This run uses the IHP SG13G2 PDK with a modified .lib file. The gates' delay, capacitance and power values were changed, so the results differ from those of the original IHP SG13G2. The other PDK files (.lef, .gds, wire RC) are unchanged.

`config.mk`:
```
export PLATFORM = ihp-sg13g2
export DESIGN_NAME = alu_ctrl_seq
export DESIGN_NICKNAME = d
export VERILOG_FILES = /design/src/rtl/alu_ctrl_seq.sv
export SDC_FILE = /design/constraint.sdc
export NUM_CORES = 1
export LEC_CHECK = 0
export BUFFER_PORTS_ARGS = -buffer_cell sg13g2_buf_2
export CAP_MARGIN = 5
export CELL_PAD_IN_SITES_DETAIL_PLACEMENT = 1
export CELL_PAD_IN_SITES_GLOBAL_PLACEMENT = 1
export CORE_AREA = 30 30 93 96
export DETAILED_ROUTE_END_ITERATION = 10
export DIE_AREA = 0 0 123 126
export GPL_ROUTABILITY_DRIVEN = 0
export LIB_FILES = /design/modified/sg13g2_stdcell_typ_1p20V_25C.lib
export PLACE_DENSITY_LB_ADDON = 0.1
export SLEW_MARGIN = 15
export SYNTH_ARGS = -nofsm -noshare
export SYNTH_HDL_FRONTEND = slang
export SYNTH_SLANG_ARGS = --single-unit
export TNS_END_PERCENT = 5
```
`constraint.sdc`:
```
create_clock -name clk_i -period 2.2 [get_ports clk_i]
set_input_delay 0.44 -clock clk_i [delete_from_list [all_inputs] [get_ports clk_i]]
set_output_delay 0.44 -clock clk_i [all_outputs]
set_load 0.1 [all_outputs]
```
`src/rtl/alu_ctrl_seq.sv`:
```
// alu_ctrl_seq: registered ALU control for the ID/EX boundary.
// Decodes {funct7, funct3} and ALUOp into the 3-bit ALU control code, supports
// branch (always SUB) and pass-add (always ADD) modes, runs a MUL for MUL_LAT
// cycles while stalling upstream through busy_o, and flags undecodable
// encodings with a one-cycle illegal_o pulse.

module alu_ctrl_seq #(
    parameter int MUL_LAT = 4,   // cycles a MUL occupies EX, 1..2^CNT_W-1
    parameter int FUNCT_W = 10,  // {funct7, funct3}
    parameter int CNT_W   = 4    // MUL cycle counter width
) (
    input  logic               clk_i,
    input  logic               rst_i,      // synchronous, active-low
    input  logic               valid_i,
    input  logic [FUNCT_W-1:0] funct_i,
    input  logic [1:0]         ALUOp_i,
    input  logic               flush_i,
    output logic [2:0]         ALUCtrl_o,
    output logic               valid_o,
    output logic               busy_o,
    output logic               illegal_o
);

    // ------------------------------------------------------------------
    // Elaboration-time parameter checks
    // ------------------------------------------------------------------
    // The counter must be able to reach MUL_LAT-1 without wrapping.
    if (MUL_LAT < 1 || MUL_LAT > (1 << CNT_W) - 1) begin : g_bad_mul_lat
        $error("alu_ctrl_seq: MUL_LAT must be in 1..2^CNT_W-1");
    end

    // The decode table is written against exactly {funct7[6:0], funct3[2:0]}.
    if (FUNCT_W != 10) begin : g_bad_funct_w
        $error("alu_ctrl_seq: FUNCT_W must be 10");
    end

    // ------------------------------------------------------------------
    // ALU control codes
    // ------------------------------------------------------------------
    localparam logic [2:0] ALU_AND  = 3'b000;
    localparam logic [2:0] ALU_XOR  = 3'b001;
    localparam logic [2:0] ALU_SLL  = 3'b010;
    localparam logic [2:0] ALU_ADD  = 3'b011;
    localparam logic [2:0] ALU_SUB  = 3'b100;
    localparam logic [2:0] ALU_MUL  = 3'b101;
    localparam logic [2:0] ALU_SRAI = 3'b110;

    // ALUOp modes
    localparam logic [1:0] OP_RTYPE  = 2'b00;
    localparam logic [1:0] OP_IMM    = 2'b01;
    localparam logic [1:0] OP_BRANCH = 2'b10;
    localparam logic [1:0] OP_PASS   = 2'b11;

    // A single-cycle MUL behaves exactly like any other op and never
    // enters MUL_WAIT.
    localparam bit               MUL_MULTI = (MUL_LAT > 1);
    localparam logic [CNT_W-1:0] CNT_LAST  = CNT_W'(MUL_LAT - 1);

    typedef enum logic {
        IDLE     = 1'b0,
        MUL_WAIT = 1'b1
    } state_t;

    // ------------------------------------------------------------------
    // Internal signals
    // ------------------------------------------------------------------
    state_t             state_q;
    state_t             state_d;
    logic [CNT_W-1:0]   cnt_q;
    logic [CNT_W-1:0]   cnt_d;

    logic [2:0]         ctrl_d;
    logic               valid_d;
    logic               illegal_d;

    logic [2:0]         dec_code;
    logic               dec_legal;
    logic               dec_mul;
    logic [2:0]         funct3;

    logic               accept;
    logic               mul_last;

    assign funct3 = funct_i[2:0];

    // The stall request is simply "a multi-cycle MUL is occupying EX".
    assign busy_o = (state_q == MUL_WAIT);

    // An instruction is taken only when EX is free and no flush is pending.
    assign accept = valid_i && !busy_o && !flush_i;

    // Last counting cycle of a multi-cycle MUL; the result is final next cycle.
    assign mul_last = (state_q == MUL_WAIT) && (cnt_q == CNT_LAST);

    // ------------------------------------------------------------------
    // Instruction decode: funct/ALUOp -> ALU control code + legality
    // ------------------------------------------------------------------
    // NOTE: every signal gets a default before the case so no path leaves it
    // unassigned; otherwise synthesis infers a latch.
    always_comb begin
        dec_code  = ALU_ADD;
        dec_legal = 1'b0;
        case (ALUOp_i)
            OP_RTYPE: begin
                // Full 10-bit match; anything not listed is undecodable.
                case (funct_i)
                    10'b0000000_111: begin dec_code = ALU_AND; dec_legal = 1'b1; end
                    10'b0000000_100: begin dec_code = ALU_XOR; dec_legal = 1'b1; end
                    10'b0000000_001: begin dec_code = ALU_SLL; dec_legal = 1'b1; end
                    10'b0000000_000: begin dec_code = ALU_ADD; dec_legal = 1'b1; end
                    10'b0100000_000: begin dec_code = ALU_SUB; dec_legal = 1'b1; end
                    10'b0000001_000: begin dec_code = ALU_MUL; dec_legal = 1'b1; end
                    default:         begin dec_code = ALU_ADD; dec_legal = 1'b0; end
                endcase
            end
            OP_IMM: begin
                // Immediate / load / store: only funct3 is meaningful.
                case (funct3)
                    3'b000,
                    3'b010:  begin dec_code = ALU_ADD;  dec_legal = 1'b1; end
                    3'b101:  begin dec_code = ALU_SRAI; dec_legal = 1'b1; end
                    default: begin dec_code = ALU_ADD;  dec_legal = 1'b0; end
                endcase
            end
            OP_BRANCH: begin
                dec_code  = ALU_SUB;
                dec_legal = 1'b1;
            end
            OP_PASS: begin
                dec_code  = ALU_ADD;
                dec_legal = 1'b1;
            end
            default: begin
                dec_code  = ALU_ADD;
                dec_legal = 1'b0;
            end
        endcase
    end

    assign dec_mul = dec_legal && (dec_code == ALU_MUL);

    // ------------------------------------------------------------------
    // State register: FSM, MUL counter and registered outputs
    // ------------------------------------------------------------------
    // NOTE: clocked state uses non-blocking <= so every register samples the
    // pre-edge values; blocking = here would create order-dependent races.
    always_ff @(posedge clk_i) begin
        if (!rst_i) begin
            state_q   <= IDLE;
            cnt_q     <= '0;
            ALUCtrl_o <= ALU_AND;
            valid_o   <= 1'b0;
            illegal_o <= 1'b0;
        end else begin
            state_q   <= state_d;
            cnt_q     <= cnt_d;
            ALUCtrl_o <= ctrl_d;
            valid_o   <= valid_d;
            illegal_o <= illegal_d;
        end
    end

    // Next-state logic: enter MUL_WAIT on a multi-cycle MUL, count, return.
    always_comb begin
        state_d = state_q;
        cnt_d   = cnt_q;
        if (flush_i) begin
            state_d = IDLE;
            cnt_d   = '0;
        end else begin
            case (state_q)
                IDLE: begin
                    if (accept && dec_mul && MUL_MULTI) begin
                        state_d = MUL_WAIT;
                        cnt_d   = CNT_W'(1);
                    end
                end
                MUL_WAIT: begin
                    if (mul_last) begin
                        state_d = IDLE;
                        cnt_d   = '0;
                    end else begin
                        cnt_d = cnt_q + CNT_W'(1);
                    end
                end
                default: begin
                    state_d = IDLE;
                    cnt_d   = '0;
                end
            endcase
        end
    end

    // Output logic: next values of ALUCtrl_o / valid_o / illegal_o.
    always_comb begin
        ctrl_d    = ALUCtrl_o;     // the control code holds unless replaced
        valid_d   = 1'b0;
        illegal_d = 1'b0;
        if (!flush_i) begin
            case (state_q)
                IDLE: begin
                    if (accept) begin
                        if (!dec_legal) begin
                            // Report the bad encoding but keep the old code.
                            valid_d   = 1'b1;
                            illegal_d = 1'b1;
                        end else if (dec_mul && MUL_MULTI) begin
                            // Code is driven now; the result is not final yet.
                            ctrl_d  = ALU_MUL;
                            valid_d = 1'b0;
                        end else begin
                            ctrl_d  = dec_code;
                            valid_d = 1'b1;
                        end
                    end
                end
                MUL_WAIT: begin
                    valid_d = mul_last;
                end
                default: begin
                    valid_d = 1'b0;
                end
            endcase
        end
    end

endmodule

```
`ihp-sg13g2_excerpts/config.mk`:
```
# Some lines of ihp-sg13g2/config.mk
# A value set with ?= is a default, which the design's own settings replace.
export DONT_USE_CELLS += \
sg13g2_lgcp_1 \
sg13g2_sighold \
sg13g2_slgcp_1 \
sg13g2_dfrbp_2
export IO_PLACER_V ?= Metal2
export IO_PLACER_H ?= Metal3
export MIN_ROUTING_LAYER    ?= Metal2
export MAX_ROUTING_LAYER    ?= Metal5
```
`ihp-sg13g2_excerpts/tech.lef`:
```
# Some lines of ihp-sg13g2/lef/sg13g2_tech.lef
LAYER Metal1
  TYPE ROUTING ;
  DIRECTION HORIZONTAL ;
  PITCH 0.42 ;
  WIDTH 0.16 ;
END Metal1
LAYER Metal2
  TYPE ROUTING ;
  DIRECTION VERTICAL ;
  PITCH 0.48 ;
  WIDTH 0.20 ;
END Metal2
LAYER Metal3
  TYPE ROUTING ;
  DIRECTION HORIZONTAL ;
  PITCH 0.42 ;
  WIDTH 0.20 ;
END Metal3
LAYER Metal4
  TYPE ROUTING ;
  DIRECTION VERTICAL ;
  PITCH 0.48 ;
  WIDTH 0.20 ;
END Metal4
LAYER Metal5
  TYPE ROUTING ;
  DIRECTION HORIZONTAL ;
  PITCH 0.42 ;
  WIDTH 0.20 ;
END Metal5
# Some lines of ihp-sg13g2/lef/sg13g2_stdcell.lef
SITE CoreSite
  CLASS CORE ;
  SIZE 0.48 BY 3.78 ;
END CoreSite
```
`ihp-sg13g2_excerpts/setRC.tcl`:
```
# Some lines of ihp-sg13g2/setRC.tcl
# Resistance in kohm and capacitance in pF, per um of wire. Final timing uses extracted values instead.
set_layer_rc -layer Metal2 -resistance 2.53519E-03 -capacitance 1.69121E-04
set_layer_rc -layer Metal3 -resistance 1.54329E-03 -capacitance 1.82832E-04
set_layer_rc -layer Metal4 -resistance 6.31424E-04 -capacitance 1.66454E-04
set_layer_rc -layer Metal5 -resistance 6.84051E-04 -capacitance 8.57431E-05
set_wire_rc -signal -resistance 2.07259E-03 -capacitance 1.73072E-04
set_wire_rc -clock -resistance 2.48603E-03 -capacitance 1.44812E-04
```
`ihp-sg13g2_excerpts/modified/cells.lib`:
```
/* Modified .lib (not the original IHP SG13G2 values) */
/* An excerpt, not the whole library; the values are the modified ones that the flow read. It holds,
   for a selection of cell families, the type with the most total area after synthesis of run 1. It
   also covers part of the worst setup path after synthesis of run 1. Delay tables are given for
   some arcs of that path, cut to the rows and columns near its slews and loads. Where several
   tables fit an arc's edges, the slowest sets its delay; tables that set no delay on this path are
   left out. The other tables are samples, cut to their first index points. Everything else is left
   out. */
/* /design/modified/sg13g2_stdcell_typ_1p20V_25C.lib (modified) */
library (sg13g2_stdcell_typ_1p20V_25C) {
  delay_model : table_lookup;
  capacitive_load_unit (1,pf);
  leakage_power_unit : "1pW";
  time_unit : "1ns";
  voltage_unit : "1V";
  nom_voltage : 1.2;
  power_lut_template (POWER_7x7ds1) {
    variable_1 : input_transition_time;
    variable_2 : total_output_net_capacitance;
  }
  lu_table_template (TIMING_DELAY_7x7ds1) {
    variable_1 : input_net_transition;
    variable_2 : total_output_net_capacitance;
  }
  power_lut_template (passive_POWER_7x1ds1) {
    variable_1 : input_transition_time;
  }
  cell (sg13g2_a21oi_1) {
    area : 9.072;
    cell_leakage_power : 252.994;
    pin (Y) {
      direction : "output";
      function : "!((A1*A2)+B1)";
      timing () {
        related_pin : "A1";
        timing_sense : negative_unate;
        timing_type : combinational;
        cell_rise (TIMING_DELAY_7x7ds1) {
          index_1 ("0.0186, 0.0966, 0.174");
          index_2 ("0.001, 0.0234, 0.039");
          values ( \
            "0.0469102, 0.178703, 0.268736", \
            "0.0726478, 0.211162, 0.301619", \
            "0.0867366, 0.238452, 0.33006" \
          );
        }
      }
      internal_power () {
        related_pin : "B1";
        rise_power (POWER_7x7ds1) {
          index_1 ("0.0186, 0.0966, 0.174");
          index_2 ("0.001, 0.0234, 0.039");
          values ( \
            "0.00352765, 0.00423149, 0.00416656", \
            "0.00343414, 0.00384002, 0.00391557", \
            "0.00367638, 0.0037196, 0.0038132" \
          );
        }
      }
    }
    pin (A1) {
      direction : "input";
      capacitance : 0.00250155;
    }
    pin (A2) {
      direction : "input";
      capacitance : 0.00253108;
    }
    pin (B1) {
      direction : "input";
      capacitance : 0.00238898;
    }
  }
  cell (sg13g2_and2_1) {
    area : 9.072;
    cell_leakage_power : 280.724;
    pin (X) {
      direction : "output";
      function : "(A*B)";
      timing () {
        related_pin : "A";
        timing_sense : positive_unate;
        timing_type : combinational;
        cell_rise (TIMING_DELAY_7x7ds1) {
          index_1 ("0.0186, 0.0966");
          index_2 ("0.001, 0.0234, 0.039");
          values ( \
            "0.0358006, 0.0729443, 0.0965439", \
            "0.0531831, 0.0908523, 0.114411" \
          );
        }
      }
    }
    pin (A) {
      direction : "input";
      capacitance : 0.00216118;
    }
    pin (B) {
      direction : "input";
      capacitance : 0.0021557;
    }
  }
  cell (sg13g2_dfrbpq_1) {
    area : 48.9888;
    cell_leakage_power : 852.562;
    pin (Q) {
      direction : "output";
      function : "IQ";
      timing () {
        related_pin : "CLK";
        timing_sense : non_unate;
        timing_type : rising_edge;
        cell_rise (TIMING_DELAY_7x7ds1) {
          index_1 ("0.0186, 0.0966, 0.174");
          index_2 ("0.001, 0.0234");
          values ( \
            "0.0890978, 0.126287", \
            "0.110513, 0.14803", \
            "0.125145, 0.162593" \
          );
        }
      }
    }
    pin (CLK) {
      direction : "input";
      capacitance : 0.00240962;
      internal_power () {
        rise_power (passive_POWER_7x1ds1) {
          index_1 ("0.0186, 0.0966");
          values ( \
            "0.0128143, 0.0123662" \
          );
        }
      }
    }
    pin (D) {
      direction : "input";
      capacitance : 0.00123507;
    }
    pin (RESET_B) {
      direction : "input";
      capacitance : 0.00442539;
    }
    ff (IQ,IQN) {
      clear : "RESET_B'";
      clocked_on : "CLK";
      next_state : "D";
    }
  }
  cell (sg13g2_inv_1) {
    area : 5.4432;
    cell_leakage_power : 151.208;
    pin (Y) {
      direction : "output";
      function : "!(A)";
      timing () {
        related_pin : "A";
        timing_sense : negative_unate;
        timing_type : combinational;
        cell_rise (TIMING_DELAY_7x7ds1) {
          index_1 ("0.0186, 0.0966, 0.174");
          index_2 ("0.001, 0.0234, 0.039");
          values ( \
            "0.0203591, 0.0840479, 0.126856", \
            "0.0394351, 0.126105, 0.170619", \
            "0.0489647, 0.15942, 0.209125" \
          );
        }
      }
    }
    pin (A) {
      direction : "input";
      capacitance : 0.00283878;
    }
  }
  cell (sg13g2_mux2_1) {
    area : 18.144;
    cell_leakage_power : 605.994;
    pin (X) {
      direction : "output";
      function : "(!S*A0)+(S*A1)";
      timing () {
        related_pin : "S";
        timing_sense : negative_unate;
        timing_type : combinational;
        when : "(A0 * !A1)";
        cell_rise (TIMING_DELAY_7x7ds1) {
          index_1 ("0.0186, 0.0966");
          index_2 ("0.001, 0.0234");
          values ( \
            "0.0855159, 0.136755", \
            "0.110159, 0.161475" \
          );
        }
      }
    }
    pin (A0) {
      direction : "input";
      capacitance : 0.00219663;
    }
    pin (A1) {
      direction : "input";
      capacitance : 0.00227884;
    }
    pin (S) {
      direction : "input";
      capacitance : 0.00398974;
    }
  }
  cell (sg13g2_nand2_1) {
    area : 7.2576;
    cell_leakage_power : 104.807;
    pin (Y) {
      direction : "output";
      function : "!(A*B)";
    }
    pin (A) {
      direction : "input";
      capacitance : 0.00253962;
    }
    pin (B) {
      direction : "input";
      capacitance : 0.00262075;
    }
  }
  cell (sg13g2_nand3_1) {
    area : 9.072;
    pin (Y) {
      direction : "output";
      function : "!(A*B*C)";
      timing () {
        related_pin : "A";
        timing_sense : negative_unate;
        timing_type : combinational;
        cell_fall (TIMING_DELAY_7x7ds1) {
          index_1 ("0.0186, 0.0966, 0.174");
          index_2 ("0.001, 0.0234");
          values ( \
            "0.0399759, 0.164021", \
            "0.0631727, 0.197544", \
            "0.0779262, 0.229619" \
          );
        }
      }
    }
    pin (A) {
      direction : "input";
      capacitance : 0.0025342;
    }
    pin (B) {
      direction : "input";
      capacitance : 0.00264835;
    }
    pin (C) {
      direction : "input";
      capacitance : 0.00262167;
    }
  }
  cell (sg13g2_nor2_1) {
    area : 7.2576;
    cell_leakage_power : 219.747;
    pin (Y) {
      direction : "output";
      function : "!(A+B)";
      timing () {
        related_pin : "A";
        timing_sense : negative_unate;
        timing_type : combinational;
        cell_rise (TIMING_DELAY_7x7ds1) {
          index_1 ("0.0186, 0.0966");
          index_2 ("0.001, 0.0234");
          values ( \
            "0.0302025, 0.1245", \
            "0.0472396, 0.146909" \
          );
        }
      }
      internal_power () {
        related_pin : "B";
        rise_power (POWER_7x7ds1) {
          index_1 ("0.0186, 0.0966, 0.174");
          index_2 ("0.001, 0.0234");
          values ( \
            "0.00307025, 0.00364451", \
            "0.0029556, 0.00329636", \
            "0.00316739, 0.00326596" \
          );
        }
      }
    }
    pin (A) {
      direction : "input";
      capacitance : 0.00297987;
    }
    pin (B) {
      direction : "input";
      capacitance : 0.00286068;
    }
  }
  cell (sg13g2_o21ai_1) {
    area : 9.072;
    cell_leakage_power : 287.473;
    pin (Y) {
      direction : "output";
      function : "!((A1+A2)*B1)";
      timing () {
        related_pin : "A1";
        timing_sense : negative_unate;
        timing_type : combinational;
        cell_rise (TIMING_DELAY_7x7ds1) {
          index_1 ("0.0186, 0.0966");
          index_2 ("0.001, 0.0234");
          values ( \
            "0.0641678, 0.214682", \
            "0.0915344, 0.245791" \
          );
        }
      }
    }
    pin (A1) {
      direction : "input";
      capacitance : 0.00357384;
    }
    pin (A2) {
      direction : "input";
      capacitance : 0.00354104;
    }
    pin (B1) {
      direction : "input";
      capacitance : 0.00340221;
    }
  }
  cell (sg13g2_or2_1) {
    area : 9.072;
    pin (X) {
      direction : "output";
      function : "(A+B)";
      timing () {
        related_pin : "B";
        timing_sense : positive_unate;
        timing_type : combinational;
        cell_fall (TIMING_DELAY_7x7ds1) {
          index_1 ("0.0186, 0.0966, 0.174");
          index_2 ("0.001, 0.0234");
          values ( \
            "0.0808553, 0.141747", \
            "0.110898, 0.172604", \
            "0.132206, 0.195336" \
          );
        }
      }
    }
    pin (A) {
      direction : "input";
      capacitance : 0.00190094;
    }
    pin (B) {
      direction : "input";
      capacitance : 0.00176878;
    }
  }
  cell (sg13g2_or4_1) {
    area : 14.5152;
    cell_leakage_power : 243.254;
    pin (X) {
      direction : "output";
      function : "(A+B+C+D)";
      timing () {
        related_pin : "A";
        timing_sense : positive_unate;
        timing_type : combinational;
        cell_fall (TIMING_DELAY_7x7ds1) {
          index_1 ("0.0186, 0.0966");
          index_2 ("0.001, 0.0234");
          values ( \
            "0.175145, 0.256894", \
            "0.199759, 0.281489" \
          );
        }
      }
    }
    pin (A) {
      direction : "input";
      capacitance : 0.00199264;
    }
    pin (B) {
      direction : "input";
      capacitance : 0.00192281;
    }
    pin (C) {
      direction : "input";
      capacitance : 0.00189758;
    }
    pin (D) {
      direction : "input";
      capacitance : 0.00183436;
    }
  }
  cell (sg13g2_tiehi) {
    area : 7.2576;
    cell_leakage_power : 149.23;
    pin (L_HI) {
      direction : "output";
      function : "1";
    }
  }
  cell (sg13g2_xor2_1) {
    area : 14.5152;
    cell_leakage_power : 336.367;
    pin (X) {
      direction : "output";
      function : "(A^B)";
      timing () {
        related_pin : "A";
        timing_sense : non_unate;
        timing_type : combinational;
        cell_rise (TIMING_DELAY_7x7ds1) {
          index_1 ("0.0186, 0.0966, 0.174");
          index_2 ("0.001, 0.0234");
          values ( \
            "0.04933, 0.16016", \
            "0.0733653, 0.187964", \
            "0.088074, 0.211369" \
          );
        }
      }
    }
    pin (A) {
      direction : "input";
      capacitance : 0.00442386;
    }
    pin (B) {
      direction : "input";
      capacitance : 0.00395442;
    }
  }
}
```
Results with the modified .lib:
Word-level counts from Yosys, hierarchy flattened:

Index checks and enable logic that the tools add are counted.

* register bits after elaboration: 10
* bits of input ports: 16
* output and inout bits: 6
* logic and storage cells: 57

* add/subtract/negate cells: 1
* equal/unequal tests: 13
* muxes and demuxes: 18
* bitwise operators: 4
* reduce and logical (&&, ||, !) cells: 16

Operators by type and width (count)
* 10-bit by 3-bit equality test with 1-bit output, second input constant: 2
* 3-bit case mux with 5 select lines: 1
* 3-bit case mux with 4 select lines: 1
* 10-bit by 1-bit equality test with 1-bit output, second input constant: 1
* 10-bit by 4-bit equality test with 1-bit output, second input constant: 1
* 10-bit by 9-bit equality test with 1-bit output, second input constant: 1
* 10-bit logical NOT: 1
* 1-bit two-way mux: 8
* 4-bit two-way mux: 2
* 4-bit case mux with 2 select lines: 1
* 3-bit equality test, second input constant: 2
* 3-bit two-way mux: 2
* 6-bit OR reduction: 1
* 1-bit logical AND: 5
* 4-bit by 1-bit adder with 4-bit output, second input constant: 1
* 2-bit equality test, second input constant: 2
* 4-bit by 2-bit equality test with 1-bit output, second input constant: 1
* 1-bit inverter: 4
* 1-bit case mux with 2 select lines: 2
* 4-bit AND reduction: 1
* 2-bit OR reduction: 2
* 4-bit OR reduction: 1
* 3-bit by 2-bit equality test with 1-bit output, second input constant: 1
* 3-bit logical NOT: 1
* other kinds (6): 7

Depth between registers and ports, before layout:

Gate-level depths: netlist of run 1.

* depth in word-level cells: 9
* gate-level depth with buffers: 5
* depth with buffers taken out: 5

Worst setup path before layout of run 1:

OpenSTA, ideal clock, no wires.

* path type: input port to flip-flop
* start: input port funct_i[7]
* end: register ALUCtrl_o[0]
* library setup time: 0.066 ns
* arrival: 1.097 ns
* required time: 2.134 ns
* path slack: 1.038 ns
* cell stages on the path: 5
* path buffers: 0
* cells stage by stage: or4_1 > or2_1 > o21ai_1 > nand3_1 > mux2_1

* longest elaborated chain between the ends: 6
* elaborated cells on any way between the ends: 15
* those cells by class: 6 x eq/ne; 5 x mux; 4 x reduce/logical

Ends and longest elaborated chain
* start: declaration: RTL line 15 `input logic [FUNCT_W-1:0] funct_i,`
* 10-bit by 4-bit equality test with 1-bit output (tied with other cells): RTL line 106 `case (funct_i)`
* 3-bit case mux with 5 select lines or 6-bit OR reduction (tied branches)
* 3-bit case mux with 4 select lines or 1-bit two-way mux (tied branches): RTL line 103, 106
* 3-bit equality test or 1-bit case mux with 3 select lines (tied branches): RTL line 140, 103
* 1-bit logical AND: RTL line 140 `assign dec_mul = dec_legal && (dec_code == ALU_MUL);`
* 3-bit two-way mux: RTL line 207 `end else if (dec_mul && MUL_MULTI) begin`
* end signal: assignment: RTL line 157 `ALUCtrl_o <= ctrl_d;`
* end: declaration: RTL line 18 `output logic [2:0] ALUCtrl_o,`

Parallel ways exist; a longest one is shown, timed or not.
A chain may end at the register's enable or synchronous reset.

Final worst setup path of run 1:

* start: input port funct_i[1]
* end: register cnt_q[2]

* longest elaborated chain between the ends: 7
* elaborated cells on any way between the ends: 21
* those cells by class: 9 x eq/ne; 6 x mux; 6 x reduce/logical

Ends and longest elaborated chain
* 10-bit by 4-bit equality test with 1-bit output (tied with other cells): RTL line 106
* 3-bit case mux with 5 select lines (tied with other cells): RTL line 106
* 3-bit case mux with 4 select lines (tied with other cells): RTL line 103 `case (ALUOp_i)`
* 3-bit equality test or 1-bit case mux with 3 select lines (tied branches): RTL line 140, 103
* 1-bit logical AND *: RTL line 140
* 1-bit logical AND *: RTL line 173 `if (accept && dec_mul && MUL_MULTI) begin`
* 2-bit inequality test (no line) *
* end signal: assignment: RTL line 156 `cnt_q <= cnt_d;`
* end: declaration: RTL line 69 `logic [CNT_W-1:0] cnt_q;`

Every way passes the cells marked *; elsewhere a longest branch is shown, timed or not.

The excerpt's cells in the synthesized netlist of run 1:

Instances and area
* dfrbpq_1: count 10, area of all instances 489.9 um^2
* a21oi_1: count 9, area of all instances 81.6 um^2
* nor2_1: count 10, area of all instances 72.6 um^2
* nand2_1: count 9, area of all instances 65.3 um^2
* o21ai_1: count 7, area of all instances 63.5 um^2
* xor2_1: count 4, area of all instances 58.1 um^2
* inv_1: count 7, area of all instances 38.1 um^2
* or4_1: count 2, area of all instances 29.0 um^2
* nand3_1: count 3, area of all instances 27.2 um^2
* and2_1: count 2, area of all instances 18.1 um^2
* mux2_1: count 1, area of all instances 18.1 um^2
* or2_1: count 1, area of all instances 9.1 um^2
* tiehi: count 1, area of all instances 7.3 um^2
* types not in the excerpt (11): count 22, area of all instances 239.4 um^2
* total: count 88, area of all instances 1217.4 um^2

Cell delays on the worst setup path before layout of run 1:

OpenSTA, ideal clock, no wires.

* path type: input port to flip-flop
* arrival at the input port: 0.4400 ns

Arc by arc
* or4_1: timing arc A -> X, transitions fall -> fall, slew at the input 0.0000 ns, fanout 3, output load 0.0080 pF, cell delay 0.1949 ns
* or2_1: timing arc B -> X, transitions fall -> fall, slew at the input 0.0546 ns, fanout 2, output load 0.0070 pF, cell delay 0.1110 ns
* o21ai_1: timing arc A1 -> Y, transitions fall -> rise, slew at the input 0.0375 ns, fanout 4, output load 0.0108 pF, cell delay 0.1370 ns
* nand3_1: timing arc A -> Y, transitions rise -> fall, slew at the input 0.1363 ns, fanout 2, output load 0.0064 pF, cell delay 0.1056 ns
* mux2_1: timing arc S -> X, transitions fall -> rise, slew at the input 0.0883 ns, fanout 1, output load 0.0012 pF, cell delay 0.1081 ns

* arrival: 1.0965 ns
* required time: 2.1343 ns
* path slack: 1.0378 ns

Results with the modified .lib:
==> results.cfg, run 1 <==
[worst_setup_path]
reg2reg_slack_ns = 1.38
critical-path-slowest-cell = nand4_1
rr_worst_depth = 4
startpoint_type = input pin
path_buf_inv = 2
reg2reg_to = cnt_q[2]$_SDFFE_PP0P_
crit_end = cnt_q[2]$_SDFFE_PP0P_
worst-path-max-fanout = 8
startpoint = funct_i[1]
timing.rr.start = busy_o$_SDFF_PP0_
critical_path_depth = 7
cp_data_arrival_time_ns = 1.31
crit_chain = buf_2 -> buf_1 -> or3_1 -> nor4_1 -> nand4_1 -> nand2_1 -> a21oi_1
path_delay_family = simple AND/OR/NAND/NOR gates
cp-end-kind = flip-flop
crit_type = in2reg
cpPeakStageDelay_ns = 0.20
crit_required_ns = 2.29

[yosys]
synth.avg_cell_area_sq_um = 13.8
netlist_instances = 88
synth-warning-count = 1
ys_ff_latch = 10
syn_area_sq_um = 1220
yosysSeqAreaShare_pct = 40.2
synthFlopType = dfrbpq_1
yosysUniqueCellTypes = 24

[die]
die_h_um = 126
io-pin-count = 22
taps = 0
start_util_pct = 30.4
core_sq_um = 4010
die-area_sq_um = 15500
die_w_um = 123
row_count = 17

[clock_network]
cts_made_buffers = 3
tritoncts = done
htree_levels = 1
hold_buffers = 0
cts.clk_slew.worst_paths_ns = 0.05
cts_sinks = 10
cts-resized-gates = 0
cts_setup_buffers = 0
cts_root_buffer = buf_2
cts_buffer_depth = 2
clk_latency_ns = 0.16

[sta]
maxSlewHeadroom_pct = 88.4
maxSlewViolCount = 0
min_period_ns = 1.22
rsz0062_at_grt = no
final-setup-viol-count = 0
drv_fanout = 0
skew_ns = 0.000913
worst_pin_slew_ns = 0.291
fin_crit_sh_pct = 55.3
hold_viol_final = 0
fmax_mhz = 822
worst_slack_ns = 0.983
tns_ns = 0

[drt]
top_layer_used = Metal4
route.metal3.wl_mm = 1.18
drt-vias-per-instance = 5.46
vias = 666
drc = 0
wl_metal2_mm = 1.56
drtIter0Drc = 21
wl_metal4_um = 17
firstDrtPassIters = 4
drtAntennaViolNets = 0
wire_per_inst_um = 22.6
postRouteWirelength_mm = 2.76

[global_routing]
first_global_vias = 685
grt_usage_pct = 2.53
antenna_found_initial = 0
grt_overflow = 0
grt_pass1_wl_mm = 4.38
grt_max_degree = 9

[worst_hold_path]
hp-class = reg2reg

[cells_and_area]
drive_gt1_share_pct = 19.7
nets = 140
area_growth_pct = 23.8
instances_no_fill = 122
diodes = 0
final_common_cell = buf_2
final_cell_mix = buf_2 (24), dfrbpq_1 (10), tiehi (10), nor2_1 (10)

[power_and_ir_drop]
power_frac_clock_pct = 17.8
vdd_drop_max_v = 0.00105
switching_share_pct = 16.8
seqPwrFrac_pct = 67.1
power-per-cell-area_nw_per_um2 = 287
pwr-share-comb_pct = 15.1
p_int_w = 0.000360
p_sw_w = 0.0000729
p_leak_nw = 368

[run]
drv_cap = 0

[place]
port_buffers = 21
dpl_worst_slack_ns = 0.814
place_hpwl_mm = 2.42
dp.cells = 119

[status]
status = finished clean
[synth_stat cells (all sizes together) (2+ instances only)]
| master | n | area, sq um |
|---|---|---|
| nand3 | 3 | 27.2 |
| nor4 | 3 | 32.7 |
| and2 | 2 | 18.1 |
| o21ai | 7 | 63.5 |
| or4 | 2 | 29.0 |
| nand4 | 3 | 32.7 |
| dfrbpq | 10 | 490 |
| nor3 | 4 | 36.3 |
| nor2 | 10 | 72.6 |
| nand2 | 9 | 65.3 |
| nand2b | 2 | 18.1 |
| inv | 7 | 38.1 |
| a22oi | 2 | 21.7 |
| a21oi | 9 | 81.6 |
| nor2b | 2 | 18.1 |
| nand3b | 2 | 25.4 |
| xor2 | 4 | 58.1 |
[cell families (layout without fill, tap and decap cells)]
kind of cell / after synthesis / after routing / synth area share, %
AND/OR/NAND/NOR: 46 / 46 / 34.9
AO/OA/AOI/OAI: 18 / 18 / 13.7
other: 1 / 10 / 0.596
flip-flops: 10 / 10 / 40.2
XOR/XNOR: 5 / 5 / 5.96
multiplexers: 1 / 1 / 1.49
buffers and inverters: 7 / 32 / 3.13
[registers in the layout, indices dropped and copies added (netlist names)]
signal     count
busy_o         1
illegal_o      1
cnt_q          4
valid_o        1
ALUCtrl_o      3
[power groups by stage]
stage	logic [W]	clock network, W	registers [W]
6_report	0.0000655	0.0000769	0.000291
4_1_cts	0.0000662	0.0000811	0.000290
5_1_grt	0.0000716	0.0000864	0.000290
3_3_place_gp	0.0000656	0	0.000295
2_1_floorplan	0.0000242	0	0.000308
3_5_place_dp	0.0000659	0	0.000295
[worst min-delay path: cells and delay by family, from the launching register on]
kind / cells / cell delay [ns]
flip-flops: 1 / 0.11
AO/OA/AOI/OAI: 1 / 0.05
buffers and inverters: 1 / 0.03
[per-layer routing]
metal / track usage, % / vias to the layer above
Metal1: - / 375
Metal2: 6.45 / 289
Metal3: 3.98 / 2
Metal4: 0 / 0
Metal5: 0 / -
[per-stage QoR]
step           instance area [sq um]  util (%)  hold slack (ns)  total power (W)
2_1_floorplan                   1280         -            0.181         0.000333
3_3_place_gp                    1480      36.9            0.188         0.000361
3_5_place_dp                    1480      36.9            0.191         0.000361
4_1_cts                         1510      37.6            0.197         0.000437
5_1_grt                         1510      37.6            0.214         0.000448
6_report                        1510      37.6            0.198         0.000433
[how the worst min path moves through the flow]
stage	start	endpoint	slack, ns	depth (start not counted)
floorplan	cnt_q[3]$_SDFFE_PP0P_	cnt_q[2]$_SDFFE_PP0P_	0.18	2
global placement	ALUCtrl_o[2]$_SDFFE_PN0P_	ALUCtrl_o[2]$_SDFFE_PN0P_	0.19	2
detailed placement	ALUCtrl_o[1]$_SDFFE_PN0P_	ALUCtrl_o[1]$_SDFFE_PN0P_	0.19	2
CTS	cnt_q[3]$_SDFFE_PP0P_	cnt_q[2]$_SDFFE_PP0P_	0.20	2
global route	cnt_q[3]$_SDFFE_PP0P_	cnt_q[2]$_SDFFE_PP0P_	0.21	2
finish	ALUCtrl_o[1]$_SDFFE_PN0P_	ALUCtrl_o[1]$_SDFFE_PN0P_	0.20	2
[final cells by class]
cell class,count,area [sq um]
timing repair buffer,22,198
inverter,7,38.1
multi-input combinational,70,682
sequential,10,490
tie,10,72.6
fill,318,2500
clock buffer,3,27.2
No activity file was read; power rests on OpenSTA's default activity.
==> inputs of run 2 (changes only) <==
==> constraint.sdc (replaced) <==
create_clock -name clk_i -period 1.25 [get_ports clk_i]
set_input_delay 0.25 -clock clk_i [delete_from_list [all_inputs] [get_ports clk_i]]
set_output_delay 0.25 -clock clk_i [all_outputs]
set_load 0.1 [all_outputs]
Results with the modified .lib:
==> results.cfg, run 2 (same netlist as run 1, synthesis figures left out) <==
[status]
status = finished clean

[sta]
skew_ns = 0.00252
final-setup-viol-count = 0
fin_crit_sh_pct = 77.3
rsz0062_at_grt = no
worst_pin_slew_ns = 0.220
maxSlewViolCount = 0
tns_ns = 0
maxSlewHeadroom_pct = 91.2
drv_fanout = 0
min_period_ns = 0.966
fmax_mhz = 1040
worst_slack_ns = 0.284
hold_slack_ns = 0.197
hold_viol_final = 0

[power_and_ir_drop]
p_leak_nw = 372
power-per-cell-area_nw_per_um2 = 504
vdd_drop_max_v = 0.00111
power_w = 0.000768

[drt]
drt-vias-per-instance = 5.56
drtAntennaViolNets = 0
wl_metal2_mm = 1.69
vias = 689
route.metal3.wl_mm = 1.26
drtIter0Drc = 34
wire_per_inst_um = 23.8
firstDrtPassIters = 4
drc = 0
postRouteWirelength_mm = 2.96
wl_metal4_um = 2

[clock_network]
cts-resized-gates = 0
hold_buffers = 0
htree_levels = 1
cts_setup_buffers = 0
cts.clk_slew.worst_paths_ns = 0.05
cts_root_buffer = buf_2
cts_buffer_depth = 2
cts_sinks = 10
tritoncts = done
clk_latency_ns = 0.16
cts_made_buffers = 3

[die]
row_count = 17
die_h_um = 126
die-area_sq_um = 15500
taps = 0
start_util_pct = 30.4
die_w_um = 123
io-pin-count = 22
core_sq_um = 4010

[cells_and_area]
area_growth_pct = 25.0
fin_util_pct = 38.0
regMostFlops = cnt_q
multi_input_area_sq_um = 682
final_common_cell = buf_2
nFillCells = 310
final-seq-area_sq_um = 490
top_regs = cnt_q x4, ALUCtrl_o x3
drive_gt1_share_pct = 19.4
largest_register_ffs = 4
final_cell_mix = buf_2 (24), dfrbpq_1 (10), tiehi (10), nor2_1 (10)
nets = 142
diodes = 0

[global_routing]
antenna_found_initial = 0
grt_pass1_wl_mm = 4.75
grt_overflow = 0
grt_usage_pct = 2.75
first_global_vias = 791
grt_max_degree = 9

[run]
drv_cap = 0

[worst_setup_path]
startpoint_type = input pin
crit_type = in2reg
worst-path-max-fanout = 4
cp-end-kind = flip-flop
cp_data_arrival_time_ns = 1.06
crit_required_ns = 1.35

[place]
dpl_worst_slack_ns = 0.116
port_buffers = 21
place_hpwl_mm = 2.50

[worst_hold_path]
hp-class = reg2reg
run 2: area by class of cell:
class,count,share of cell area [%]
inverters,7,2.50
multi-input cells,70,44.8
repair buffers,24,13.9
clock buffers,3,1.79
tie cells,10,4.77
flip-flops and latches,10,32.2
run 2: stage by stage:
step / instance area [sq um] / std cells
6_report: 1520 / 124
5_1_grt: 1520 / 124
4_1_cts: 1520 / 124
3_5_place_dp: 1500 / 121
3_3_place_gp: 1500 / 121
2_1_floorplan: 1280 / 97
run 2: layer usage:
metal,part of all wire (%),vias to the layer above,track usage (%)
Metal2,57,308,7.20
Metal1,-,379,-
Metal3,43,2,4.19
Metal5,0,-,0
Metal4,0.068,0,0
run 2: worst max-delay path, cell delays in order:
cell,delay [ns]
buf_2,0.06
or4_1,0.21
or2_1,0.12
o21ai_1,0.17
nand3_1,0.14
mux2_1,0.12
run 2: worst paths after layout:
path	from	endpoint	slack, ns	cells past startpoint
worst min-delay path	ALUCtrl_o[1]$_SDFFE_PN0P_	ALUCtrl_o[1]$_SDFFE_PN0P_	0.20	2
worst min register to register	ALUCtrl_o[1]$_SDFFE_PN0P_	ALUCtrl_o[1]$_SDFFE_PN0P_	0.20	2
worst max-delay path	funct_i[7]	ALUCtrl_o[0]$_SDFFE_PN0P_	0.28	6
worst max register to register	busy_o$_SDFF_PP0_	ALUCtrl_o[0]$_SDFFE_PN0P_	0.53	4
run 2: where the power goes:
part | switching, W | internal [W]
logic | 0.0000669 | 0.0000507
registers | 0.00000190 | 0.000509
clock network | 0.0000651 | 0.0000740
total | 0.000134 | 0.000634
